--- config.mk ---
export PLATFORM = asap7
export DESIGN_NAME = port_ring_launch
export DESIGN_NICKNAME = d
export VERILOG_FILES = /design/src/rtl/port_ring_launch.sv
export SDC_FILE = /design/constraint.sdc
export NUM_CORES = 1
export LEC_CHECK = 0
export ABC_AREA = 1
export BUFFER_PORTS_ARGS = -buffer_cell BUFx2_ASAP7_75t_R
export CAP_MARGIN = 10
export CELL_PAD_IN_SITES_DETAIL_PLACEMENT = 1
export CELL_PAD_IN_SITES_GLOBAL_PLACEMENT = 2
export CORE_MARGIN = 2
export CORE_UTILIZATION = 26
export CORNER = BC
export CTS_CLUSTER_DIAMETER = 30
export DETAILED_ROUTE_END_ITERATION = 12
export PLACE_DENSITY = 0.81
export REMOVE_ABC_BUFFERS = 1
export SKIP_LAST_GASP = 1
export SLEW_MARGIN = 20
export SYNTH_ARGS = -nofsm -noshare
export SYNTH_HDL_FRONTEND = slang
export SYNTH_SLANG_ARGS = --single-unit
--- constraint.sdc ---
# times in ps, capacitances in fF
create_clock -name clk -period 170 [get_ports clk]
set_input_delay 8.5 -clock clk [delete_from_list [all_inputs] [get_ports clk]]
set_output_delay 8.5 -clock clk [all_outputs]
set_load 0.5 [all_outputs]
--- src/rtl/port_ring_launch.sv ---
// Ring launcher: pairs lookup port vectors with receive-FIFO packets
// and injects {command word, data words} onto the local ring tap.
//
// Ports:
//   clk, reset        clock, synchronous active-high reset
//   lkr_*             lookup result channel (srdy/drdy, pvec)
//   prx_*             receive word channel (srdy/drdy, data)
//   lfli_*            ring tap injection channel (srdy/drdy, data)
//   pkt_cnt           packets launched
//   drop_cnt          packets dropped (no destination besides self)
//   trunc_cnt         packets truncated at max_words
//
// Build option: define PORT_RING_LAUNCH_STATS_EN to implement the
// three statistics counters; otherwise they read as constant 0.

module port_ring_launch #(
  parameter int rdp_sz    = 64,
  parameter int num_ports = 4,
  parameter int portnum   = 0,
  parameter int max_words = 256
) (
  input  logic                 clk,
  input  logic                 reset,
  input  logic                 lkr_srdy,
  output logic                 lkr_drdy,
  input  logic [num_ports-1:0] lkr_pvec,
  input  logic                 prx_srdy,
  output logic                 prx_drdy,
  input  logic [rdp_sz-1:0]    prx_data,
  output logic                 lfli_srdy,
  input  logic                 lfli_drdy,
  output logic [rdp_sz-1:0]    lfli_data,
  output logic [15:0]          pkt_cnt,
  output logic [15:0]          drop_cnt,
  output logic [15:0]          trunc_cnt
);

  localparam int cw = $clog2(max_words) + 1;

  localparam logic [num_ports-1:0] port_mask =
    num_ports'(1) << portnum;

  typedef enum logic [1:0] {
    s_idle,
    s_data,
    s_drop
  } state_e;

  state_e state_q;
  state_e state_d;

  logic [cw-1:0]        cnt_q;
  logic [cw-1:0]        cnt_d;
  logic                 ovld_q;
  logic                 ovld_d;
  logic [rdp_sz-1:0]    odata_q;
  logic [rdp_sz-1:0]    odata_d;

  logic [num_ports-1:0] eff;
  logic                 eff_zero;
  logic                 oready;
  logic                 eop_in;
  logic [cw-1:0]        cnt_inc;
  logic                 cnt_full;
  logic [rdp_sz-1:0]    cmd_word;
  logic [rdp_sz-1:0]    data_word;

  logic                 ld_cmd;
  logic                 ld_data;
  logic                 inc_pkt;
  logic                 inc_drop;
  logic                 inc_trunc;

  // ---------------------------------------------------------------
  // Shared decode
  // ---------------------------------------------------------------
  assign eff      = lkr_pvec & ~port_mask;
  assign eff_zero = (eff == '0);
  assign oready   = ~ovld_q | lfli_drdy;
  assign eop_in   = prx_data[rdp_sz-2];
  assign cnt_inc  = cnt_q + cw'(1);
  assign cnt_full = (cnt_inc == cw'(max_words));

  always_comb begin
    cmd_word                = '0;
    cmd_word[rdp_sz-1]      = 1'b1;
    cmd_word[num_ports-1:0] = eff;
  end

  // Data words never carry the PVEC flag; the word that hits the
  // length limit gets EOP so the ring sees a closed packet.
  always_comb begin
    data_word           = prx_data;
    data_word[rdp_sz-1] = 1'b0;
    data_word[rdp_sz-2] = eop_in | cnt_full;
  end

  // ---------------------------------------------------------------
  // FSM: state register
  // ---------------------------------------------------------------
  always_ff @(posedge clk) begin
    if (reset) begin
      state_q <= s_idle;
    end else begin
      state_q <= state_d;
    end
  end

  // ---------------------------------------------------------------
  // FSM: next state
  // ---------------------------------------------------------------
  always_comb begin
    state_d = state_q;
    unique case (state_q)
      s_idle: begin
        if (lkr_srdy) begin
          if (eff_zero) begin
            state_d = s_drop;
          end else if (oready) begin
            state_d = s_data;
          end
        end
      end
      s_data: begin
        if (prx_srdy & oready) begin
          if (eop_in) begin
            state_d = s_idle;
          end else if (cnt_full) begin
            state_d = s_drop;
          end
        end
      end
      s_drop: begin
        if (prx_srdy & eop_in) begin
          state_d = s_idle;
        end
      end
      default: begin
        state_d = s_idle;
      end
    endcase
  end

  // ---------------------------------------------------------------
  // FSM: outputs
  // ---------------------------------------------------------------
  always_comb begin
    lkr_drdy  = 1'b0;
    prx_drdy  = 1'b0;
    ld_cmd    = 1'b0;
    ld_data   = 1'b0;
    inc_pkt   = 1'b0;
    inc_drop  = 1'b0;
    inc_trunc = 1'b0;
    unique case (state_q)
      s_idle: begin
        // A self-only lookup is retired even when the output
        // register is busy, since it produces no ring word.
        if (lkr_srdy) begin
          if (eff_zero) begin
            lkr_drdy = 1'b1;
            inc_drop = 1'b1;
          end else if (oready) begin
            lkr_drdy = 1'b1;
            ld_cmd   = 1'b1;
            inc_pkt  = 1'b1;
          end
        end
      end
      s_data: begin
        prx_drdy  = oready;
        ld_data   = prx_srdy & oready;
        inc_trunc = ld_data & ~eop_in & cnt_full;
      end
      s_drop: begin
        prx_drdy = 1'b1;
      end
      default: begin
        prx_drdy = 1'b0;
      end
    endcase
  end

  // ---------------------------------------------------------------
  // Output register and word counter
  // ---------------------------------------------------------------
  always_comb begin
    cnt_d   = cnt_q;
    ovld_d  = ovld_q;
    odata_d = odata_q;
    if (lfli_drdy) begin
      ovld_d = 1'b0;
    end
    if (ld_cmd) begin
      cnt_d   = '0;
      ovld_d  = 1'b1;
      odata_d = cmd_word;
    end else if (ld_data) begin
      cnt_d   = cnt_inc;
      ovld_d  = 1'b1;
      odata_d = data_word;
    end
  end

  always_ff @(posedge clk) begin
    if (reset) begin
      cnt_q   <= '0;
      ovld_q  <= 1'b0;
      odata_q <= '0;
    end else begin
      cnt_q   <= cnt_d;
      ovld_q  <= ovld_d;
      odata_q <= odata_d;
    end
  end

  assign lfli_srdy = ovld_q;
  assign lfli_data = odata_q;

  // ---------------------------------------------------------------
  // Statistics
  // ---------------------------------------------------------------
`ifdef PORT_RING_LAUNCH_STATS_EN
  logic [15:0] pkt_cnt_q;
  logic [15:0] pkt_cnt_d;
  logic [15:0] drop_cnt_q;
  logic [15:0] drop_cnt_d;
  logic [15:0] trunc_cnt_q;
  logic [15:0] trunc_cnt_d;

  always_comb begin
    pkt_cnt_d   = pkt_cnt_q + {15'd0, inc_pkt};
    drop_cnt_d  = drop_cnt_q + {15'd0, inc_drop};
    trunc_cnt_d = trunc_cnt_q + {15'd0, inc_trunc};
  end

  always_ff @(posedge clk) begin
    if (reset) begin
      pkt_cnt_q   <= '0;
      drop_cnt_q  <= '0;
      trunc_cnt_q <= '0;
    end else begin
      pkt_cnt_q   <= pkt_cnt_d;
      drop_cnt_q  <= drop_cnt_d;
      trunc_cnt_q <= trunc_cnt_d;
    end
  end

  assign pkt_cnt   = pkt_cnt_q;
  assign drop_cnt  = drop_cnt_q;
  assign trunc_cnt = trunc_cnt_q;
`else
  logic unused_stats;
  assign unused_stats = inc_pkt | inc_drop | inc_trunc;
  assign pkt_cnt      = '0;
  assign drop_cnt     = '0;
  assign trunc_cnt    = '0;
`endif

endmodule

==> out/metrics.yaml, run 1 <==
yosys:
  synth_flop_cell: "DFFHQNx1"
  async_reset_ff_share_pct: 0
  postSynthAreaPerCell_um2: 0.115
  synth_area_um2: 55.4
  synthCells: 484
  yosysWarnings: 1
  synthDistinctLibCells: 27
  seq_area_frac_synth_pct: 40.0
  ys_ff_latch: 76
clocking:
  cts-root-buf: "BUFx4"
  cts_tree: "done"
  numCtsBuffers: 9
  cts_buffer_depth: 2
  htree_levels: 3
  cts_sinks: 76
  path_clk_slew_ps: 18
  insertion_delay_ps: 47
job:
  max-cap-violations: 0
power_and_ir_drop:
  irDropWorstVdd_mv: 4.31
  powerDensity_nw_per_um2: 19100
  p_leak_nw: 56.4
  design_power_total_mw: 1.65
die:
  initial_core_util_pct: 26.7
  num_rows: 53
  die_h_um: 18.6
  die_x_um: 18.6
  dieArea_um2: 346
  io_pins: 188
  core_region_area_um2: 208
cells_and_area:
  final_cell_mix: "281 x BUFx2, 76 x DFFHQNx1, 74 x INVx1"
  diodes: 0
  final_common_cell: "BUFx2"
  final_cell_count_no_fill: 917
  syn_to_final_growth_pct: 55.5
  nNetsFinal: 880
  drive_above_1_share_pct: 56.7
detailed_routing:
  drt-initial-drc-count: 21
  drcViolationCount: 0
  drt-vias-per-instance: 5.17
  num_vias: 4742
  routedWlPerCell_um: 1.87
  drt-total-wl_um: 1720
  antenna_left: 0
  drtPass1Iterations: 2
status:
  violations: "setup timing"
  status: "complete, but fails checks"
sta:
  hold_viol_final: 0
  max_freq_ghz: 5.74
  post-route-period-util_pct: 102
  grt_setup_unrepaired: "true"
  skew_ps: 2.54
  period_minus_slack_ps: 174
  setup_ws_ps: -4.13
  slew_viol_final: 0
  tightest_slew_ps: 37.9
  setup_violations: 62
  max-slew-margin-rel_pct: 88.2
setup_path:
  cp.required_ps: 210
  worstSetupStartpointType: "flip-flop"
  cp_max_fo: 8
  cp_slowest_cell: "DFFHQNx1"
  critPathKind: "reg -> reg"
  cp-end-kind: "flip-flop"
  critPathMostFrequentCell: "NOR2x2"
  path_cells: "BUFx3 -> OAI21x1 -> NOR2x2 -> BUFx6f -> BUFx12f -> NOR2x2 -> AO21x1 -> AND2x2"
  slowest_delay_ps: 42
  cp.arrival_ps: 214
placement:
  dp_hpwl_um: 1200
  dpl.cell_count: 738
  place_congestion: 0.538
  portBuffers: 137
grt:
  grt_usage_pct: 5.81
  grt_pass1_vias: 5133
  grt_start_max_net_pins: 20
  gr-total-overflow: 0
  grt_pass1_wl_um: 2590
min_path:
  worstHoldPathType: "in -> reg"
per-layer routing:
layer / track usage (%) / wire length (µm) / vias to the layer above
M1: - / - / 2006
M2: 10.8 / 624 / 2387
M3: 12.3 / 837 / 235
M4: 2.74 / 146 / 108
M5: 2.45 / 109 / 4
M6: 0 / 0 / 2
M7: 0 / 0 / -
power breakdown:
group	internal (mW)	total [mW]	leakage, nW	switching [mW]
Combinational	0.249	0.446	42.5	0.196
Sequential	0.708	0.725	12.5	0.0170
Clock	0.229	0.478	1.38	0.249
Yosys cell counts (3+ instances only):
| cell type | n | area share (%) |
|---|---|---|
| INVx1 | 78 | 6.2 |
| AOI22x1 | 3 | 0.79 |
| OA21x2 | 3 | 0.55 |
| NOR2x1 | 76 | 12 |
| AOI21x1 | 10 | 2.1 |
| AO21x1 | 64 | 10 |
| BUFx3 | 12 | 1.9 |
| AND3x1 | 3 | 0.47 |
| BUFx2 | 54 | 7.1 |
| NAND2x2 | 3 | 0.79 |
| NAND2x1 | 14 | 2.2 |
| AND2x2 | 62 | 9.8 |
| OAI21x1 | 8 | 1.7 |
| DFFHQNx1 | 76 | 40 |
| INVx2 | 3 | 0.32 |
what timing repair did:
item | in CTS | in global routing
hold buffers | 145 | 1
endpoints found under the setup margin | 68 | 73
resized for setup | 28 | 38
pin swaps | 8 | 13
hold endpoints to repair | 66 | 1
cloned | 5 | 3
setup buffers | 5 | 5
state kept, by name, indices dropped and copies added, names as in the netlist:
name and count:
cnt_q 9, lfli_data 64, lfli_srdy 1, state_q 2
kinds of logic after synthesis:
family                 share of synthesized area, %
DFF                                            40.0
buffers and inverters                          16.1
and+or+nand+nor                                27.9
AOI/OAI and AO/OA                              15.9
other                                        0.0789
critical path: cells and delay by family (launching register included):
kind,cells,cell delay (ps)
buffers and inverters,3,57
DFF,1,42
and+or+nand+nor,3,35
AOI/OAI and AO/OA,2,26
metrics by stage:
stage / util, % / hold slack [ps] / setup WS (ps) / cell area, µm² / setup TNS, ps
2_1_floorplan: - / 3.23 / -172 / 52.2 / -9075
3_3_place_gp: 33.1 / 25.9 / -5.73 / 68.9 / -234
3_5_place_dp: 33.1 / 26.1 / -7.70 / 68.9 / -368
4_1_cts: 40.1 / 0.167 / -4.64 / 83.3 / -158
5_1_grt: 41.4 / 3.89 / -11.7 / 86.2 / -613
6_report: 41.4 / 5.33 / -4.13 / 86.2 / -116
layout make-up:
| cell class | count | area, µm² |
|---|---|---|
| tap | 106 | 3.09 |
| tie | 48 | 2.10 |
| sequential | 76 | 22.2 |
| inverter | 82 | 3.76 |
| clock buffer | 12 | 1.50 |
| timing repair inverter | 1 | 0.0583 |
| timing repair buffer | 332 | 27.2 |
| clock inverter | 3 | 0.219 |
| fill | 1444 | 122 |
| multi-input combinational | 257 | 26.0 |
path summary, 6_finish.rpt:
check / slack [ps] / start / cells after the start / endpoint
setup / recovery: -4 / lfli_srdy / 8 / lfli_data[32]
hold / removal: 5 / reset / 5 / lfli_data[63]
setup reg to reg: -4 / lfli_srdy / 8 / lfli_data[32]
hold reg to reg: 44 / cnt_q[8] / 1 / cnt_q[8]
(Power assumes the default switching activity.)
==> run 2, diff against run 1 <==
BUFFER_PORTS_ARGS = unset   (was -buffer_cell BUFx2_ASAP7_75t_R)
CORE_UTILIZATION = 33   (was 26)
DONT_BUFFER_PORTS = 1   (was unset)
PLACE_DENSITY = 0.8   (was 0.81)
==> run 2 against run 1 <==
Net effect: the run still ends with setup timing unresolved; flip-flop and latch count stayed put; utilization grew 6.8 points; combinational power down 9.0%; routed wire length rose by 1.7%; design area fell by 8.2%; cell count shrank 8.7%; worst hold slack lost 3.2 ps; fmax down 2.8%; critical path depth did not move.
==> out/metrics.yaml, run 2 (synthesis gave the netlist of run 1 again) <==
min_path:
  worstHoldPathType: "in -> reg"
sta:
  max-slew-margin-rel_pct: 88.4  # +0.21 points
  skew_ps: 3.13  # +0.595 ps
  tns_ps: -234  # -119 ps
  max_freq_ghz: 5.58  # -2.8%
  slew_viol_final: 0  # unchanged
  post-route-period-util_pct: 105  # +2.9 points
  setup_violations: 62  # unchanged
  period_minus_slack_ps: 179  # +5.00 ps
  hold_viol_final: 0  # unchanged
  holdWs_ps: 2.16  # -3.17 ps
  grt_setup_unrepaired: "true"
  setup_ws_ps: -9.13  # -5.00 ps
  tightest_slew_ps: 37.2  # -0.662 ps
setup_path:
  worstSetupStartpointType: "flip-flop"
  crit_family: "buffers and inverters"
  r2r_cells: 8  # unchanged
  cp.required_ps: 211  # about the same
  ff2ff_setup_slack_ps: -9  # -5 ps
  cp_max_fo: 21  # +13
  reg2reg_to: "lfli_data[10]"
  cp_slowest_cell: "DFFHQNx1"
  cp_num_buf_inv: 3  # unchanged
  cp.arrival_ps: 220  # +5 ps
  critPathKind: "reg -> reg"
  path_depth: 8  # unchanged
  path_cells: "BUFx3 -> OAI21x1 -> NOR2x2 -> BUFx3 -> BUFx12f -> NOR2x1 -> AO21x1 -> AND2x2"
  crit_start: "lfli_srdy"
  worstSetupEndpoint: "lfli_data[10]"
  timing.rr.start: "lfli_srdy"
  cp-end-kind: "flip-flop"
  slowest_delay_ps: 41  # about the same
  critPathMostFrequentCell: "BUFx3"
power_and_ir_drop:
  irDropWorstVdd_mv: 4.81  # +12%
  powerDensity_nw_per_um2: 20100  # +5.0%
  p_leak_nw: 50.3  # -11%
cells_and_area:
  drive_above_1_share_pct: 49.7  # -7.1 points
  final_cell_count_no_fill: 837  # -8.7%
  largest_reg_flops: 64  # unchanged
  nNetsFinal: 811  # -7.8%
  final_common_cell: "BUFx2"
  diodes: 0  # unchanged
  syn_to_final_growth_pct: 42.7
  fin_area_um2: 79.1  # -8.2%
  final_cell_mix: "218 x BUFx2, 76 x INVx1, 75 x DFFHQNx1"
die:
  core_region_area_um2: 164  # -21%
  io_pins: 188  # unchanged
  die_x_um: 17.0  # -8.8%
  die_h_um: 17.0  # -8.8%
  initial_core_util_pct: 33.8  # +7.2 points
  num_rows: 47  # -11%
  dieArea_um2: 288  # -17%
placement:
  place_area_um2: 58.2  # -16%
  dpl.cell_count: 586  # -21%
  dp_hpwl_um: 1080  # -10%
  preCtsSetupSlack_ps: -14.6  # -6.87 ps
  place_congestion: 0.531  # -1.2%
  portBuffers: 0  # -100%
grt:
  grt_pass1_vias: 4256  # -17%
  globalRoutem4Util_pct: 3.33  # +0.60 points
  gr-usage-m3_pct: 12.5  # +0.27 points
  gr-total-overflow: 0  # unchanged
  grt-busiest-layer: "M3"
  grt_pass1_wl_um: 2240  # -13%
  m2_usage_pct: 11.1  # +0.21 points
  grt_usage_pct: 6.20  # +0.39 points
  grt_start_max_net_pins: 26  # +30%
detailed_routing:
  num_vias: 4659  # -1.8%
  drt-total-wl_um: 1750  # +1.7%
  antenna_left: 0  # unchanged
  drcViolationCount: 0  # unchanged
  drt-vias-per-instance: 5.57  # +7.6%
  drtPass1Iterations: 4  # +2
  drt-initial-drc-count: 46  # +120%
  routedWlPerCell_um: 2.09  # +11%
clocking:
  numCtsBuffers: 9  # unchanged
  cts_sinks: 76  # unchanged
  htree_levels: 3  # unchanged
  insertion_delay_ps: 48  # about the same
  cts_buffer_depth: 2  # unchanged
  cts-root-buf: "BUFx4"
  cts_tree: "done"
  path_clk_slew_ps: 19  # about the same
job:
  max-cap-violations: 0  # unchanged
status:
  violations: "setup timing"
  status: "complete, but fails checks"
## run 2: changes by cell type in the layout (fill, tap and decap cells not counted), moves of 2 or more
cell | previous run | this run
NOR2x1 | 52 | 71
NAND2x1 | 8 | 11
NAND2x2 | 9 | 6
INVx2 | 7 | 4
INVx1 | 74 | 76
BUFx4f | 2 | 8
BUFx2 | 281 | 218
NOR2x2 | 26 | 7
BUFx6f | 14 | 8
## run 2: layer usage
| layer | up-vias | wire, µm |
|---|---|---|
| M4 | 116 | 167 |
| M7 | - | 0 |
| M3 | 283 | 862 |
| M5 | 0 | 126 |
| M2 | 2391 | 593 |
| M1 | 1869 | - |
| M6 | 0 | 0 |
## run 2: how the worst min path moves through the flow
stage / from / end / slack (ps) / cells past startpoint
2_1_floorplan: reset / lfli_data[1] / 3 / 1
3_3_place_gp: reset / lfli_data[2] / 4 / 1
3_5_place_dp: reset / lfli_data[2] / 4 / 1
4_1_cts: prx_data[3] / lfli_data[3] / -41 / 2
5_1_grt: lkr_srdy / state_q[1] / 1 / 6
6_report: lkr_srdy / state_q[1] / 2 / 6
## run 2: cell type report
type	count	area (µm²)
clock buffers	13	1.46
clock inverters	3	0.219
fillers	1189	84.7
inverters	82	3.73
multi-input cells	257	24.9
flip-flops and latches	76	22.2
well taps	94	2.74
tie cells	48	2.10
repair buffers	264	21.8
## run 2: stage by stage
stage	total power, mW	util (%)
after global placement	0.987	35.5
after detailed placement	0.991	35.5
after global routing	1.64	48.3
final	1.59	48.3
after CTS	1.52	42.8
after floorplan	0.927	-
## run 2: worst register-to-register path, stage delays in order, from the launching register on
cell,delay [ps]
DFFHQNx1,41
BUFx3,18
OAI21x1,15
NOR2x2,14
BUFx3,21
BUFx12f,17
NOR2x1,17
AO21x1,14
AND2x2,15
## run 2: repair_timing
| item | 4_1_cts | 5_1_grt |
|---|---|---|
| setup buffers | 2 | 7 |
| hold buffers | 123 | 94 |
| endpoints found under the hold margin | 68 | 41 |
| pin swaps | 1 | 13 |
| resized for setup | 12 | 23 |
| endpoints found under the setup margin | 62 | 72 |
| gates cloned | 3 | 6 |
## run 2: power by group
part           leakage (nW)  internal (mW)  switching (mW)
Clock                  1.28          0.211           0.247
Sequential             12.5          0.709          0.0169
Combinational          36.5          0.222           0.184
Total                  50.3           1.14           0.448
==> run 3, diff against run 2 <==
PLACE_DENSITY = unset   (was 0.8)
PLACE_DENSITY_LB_ADDON = 0.1   (was unset)
==> run 3 against run 2 <==
Net effect: the flow still finishes with violations (setup timing); combinational power is 4% lower; routed wire length is 7.6% lower; worst setup slack better by 6.8 ps; utilization fell by 0.59 points; critical endpoint is now lfli_data[17].
==> out/metrics.yaml, run 3 (synthesis gave the netlist of run 1 again) <==
cells_and_area:
  nNetsFinal: 807  # -0.49%
  diodes: 0  # unchanged
  syn_to_final_growth_pct: 41.0
  drive_above_1_share_pct: 48.6  # -1.1 points
  largest_reg_flops: 64  # unchanged
  final_cell_count_no_fill: 833  # -0.48%
  final_cell_mix: "218 x BUFx2, 77 x INVx1, 76 x DFFHQNx1"
  fillers: 1221  # +2.7%
  final_common_cell: "BUFx2"
detailed_routing:
  drt-vias-per-instance: 5.39  # -3.1%
  drtPass1Iterations: 3  # -1
  drcViolationCount: 0  # unchanged
  drt-total-wl_um: 1620  # -7.6%
  num_vias: 4493  # -3.6%
  drt-initial-drc-count: 63  # +37%
  routedWlPerCell_um: 1.94  # -7.2%
  antenna_left: 0  # unchanged
setup_path:
  cp.required_ps: 211  # about the same
  critPathKind: "reg -> reg"
  ff2ff_setup_slack_ps: -2  # +7 ps
  reg2reg_to: "lfli_data[17]"
  path_depth: 8  # unchanged
  slowest_delay_ps: 46  # +4 ps
  r2r_cells: 8  # unchanged
  cp_num_buf_inv: 4  # +1
  timing.rr.start: "state_q[0]"
  crit_start: "state_q[0]"
  cp.arrival_ps: 213  # -7 ps
  worstSetupStartpointType: "flip-flop"
  worstSetupEndpoint: "lfli_data[17]"
  crit_family: "buffers and inverters"
  critPathMostFrequentCell: "NAND2x2"
  cp_slowest_cell: "DFFHQNx1"
  path_cells: "BUFx3 -> NAND2x2 -> INVx2 -> NAND3x2 -> NAND2x2 -> INVx4 -> BUFx6f -> AND2x2"
  cp_max_fo: 19  # -9.5%
  cp-end-kind: "flip-flop"
placement:
  portBuffers: 0  # unchanged
  place_congestion: 0.538  # +1.3%
  dpl.cell_count: 588  # +0.34%
  dp_hpwl_um: 1060  # -1.3%
job:
  max-cap-violations: 0  # unchanged
clocking:
  path_clk_slew_ps: 19  # about the same
  numCtsBuffers: 9  # unchanged
  cts_sinks: 76  # unchanged
  cts_tree: "done"
  htree_levels: 3  # unchanged
  insertion_delay_ps: 47  # about the same
  cts-root-buf: "BUFx4"
  cts_buffer_depth: 2  # unchanged
die:
  dieArea_um2: 288  # unchanged
  initial_core_util_pct: 33.8  # unchanged
  core_region_area_um2: 164  # unchanged
  io_pins: 188  # unchanged
  die_h_um: 17.0  # unchanged
  num_rows: 47  # unchanged
  die_x_um: 17.0  # unchanged
grt:
  grt_start_max_net_pins: 27  # +3.8%
  grt_usage_pct: 5.98  # -0.22 points
  grt_pass1_wl_um: 2180  # -2.7%
  grt_pass1_vias: 4181  # -1.8%
  gr-total-overflow: 0  # unchanged
sta:
  tns_ps: -23.9  # +210 ps
  grt_setup_unrepaired: "true"
  max_freq_ghz: 5.80  # +3.9%
  holdWs_ps: 1.80  # -0.360 ps
  slew_viol_final: 0  # unchanged
  tightest_slew_ps: 37.1  # -0.132 ps
  setup_ws_ps: -2.34  # +6.78 ps
  period_minus_slack_ps: 172  # -6.78 ps
  max-slew-margin-rel_pct: 88.4  # about the same
  post-route-period-util_pct: 101  # -4.0 points
  hold_viol_final: 0  # unchanged
  skew_ps: 2.84  # -0.289 ps
  setup_violations: 22  # -65%
status:
  status: "complete, but fails checks"
  violations: "setup timing"
power_and_ir_drop:
  powerDensity_nw_per_um2: 20100  # -0.23%
  irDropWorstVdd_mv: 4.64  # -3.5%
  p_leak_nw: 49.2  # -2.2%
min_path:
  hold_path_startpoint: "prx_data[62]"
  worstHoldPathType: "in -> reg"
## run 3: changes by cell type in the layout (fill, tap and decap cells not counted), sizes merged
cell  previous run  this run
NOR2            78        79
BUF            277       270
INV             85        87
## run 3: area by class of cell
class	instances	area [µm²]	share of cell area [%]
Clock inverter	5	0.423	0.541
Tap cell	94	2.74	3.51
Tie cell	48	2.10	2.69
Timing Repair Buffer	259	21.0	26.9
Sequential cell	76	22.2	28.4
Multi-Input combinational cell	258	24.8	31.7
Inverter	82	3.70	4.74
Clock buffer	11	1.22	1.57
## run 3: worst min path at each step
stage	depth (start not counted)	slack, ps	end
6_report	5	2	state_q[1]
5_1_grt	5	0.6	state_q[1]
4_1_cts	3	-28	lfli_data[1]
3_5_place_dp	1	5	lfli_srdy
3_3_place_gp	1	4	lfli_data[2]
2_1_floorplan	1	3	lfli_data[1]
## run 3: worst reg2reg max path, delay by kind of cell, from the launching register on
| kind | cells | stage delay, ps |
|---|---|---|
| buffers and inverters | 4 | 62 |
| DFF | 1 | 46 |
| and+or+nand+nor | 4 | 59 |
## run 3: repair_timing
| action | 4_1_cts | 5_1_grt |
|---|---|---|
| pin swaps | 0 | 4 |
| resized for setup | 4 | 24 |
| setup buffers | 0 | 8 |
| endpoints found under the hold margin | 69 | 42 |
| gates cloned | 1 | 4 |
| endpoints found under the setup margin | 52 | 74 |
| hold buffers | 123 | 94 |
## run 3: report_power, final
part / total (mW) / switching, mW / leakage, nW / internal [mW]
Sequential: 0.724 / 0.0158 / 12.5 / 0.708
Clock: 0.453 / 0.261 / 1.27 / 0.192
Combinational: 0.390 / 0.179 / 35.4 / 0.211
## run 3: stage by stage
stage | util, % | setup WS [ps] | power [mW] | instance area, µm²
floorplan | - | -172 | 0.927 | 52.2
global placement | 35.5 | -6.26 | 0.985 | 58.1
detailed placement | 35.5 | -6.39 | 0.987 | 58.1
CTS | 42.1 | -2.86 | 1.50 | 68.9
global route | 47.7 | -10.1 | 1.62 | 78.1
finish | 47.7 | -2.34 | 1.57 | 78.1
## run 3: per-layer routing
| layer | vias to the layer above | part of all wire (%) | routed length [µm] | GRT usage, % |
|---|---|---|---|---|
| M7 | - | 0 | 0 | 0 |
| M6 | 0 | 0 | 0 | 0 |
| M5 | 0 | 6.8 | 110 | 3.03 |
| M4 | 100 | 11 | 172 | 3.47 |
| M3 | 257 | 46 | 741 | 11.3 |
| M2 | 2273 | 37 | 592 | 11.7 |
| M1 | 1863 | - | - | - |
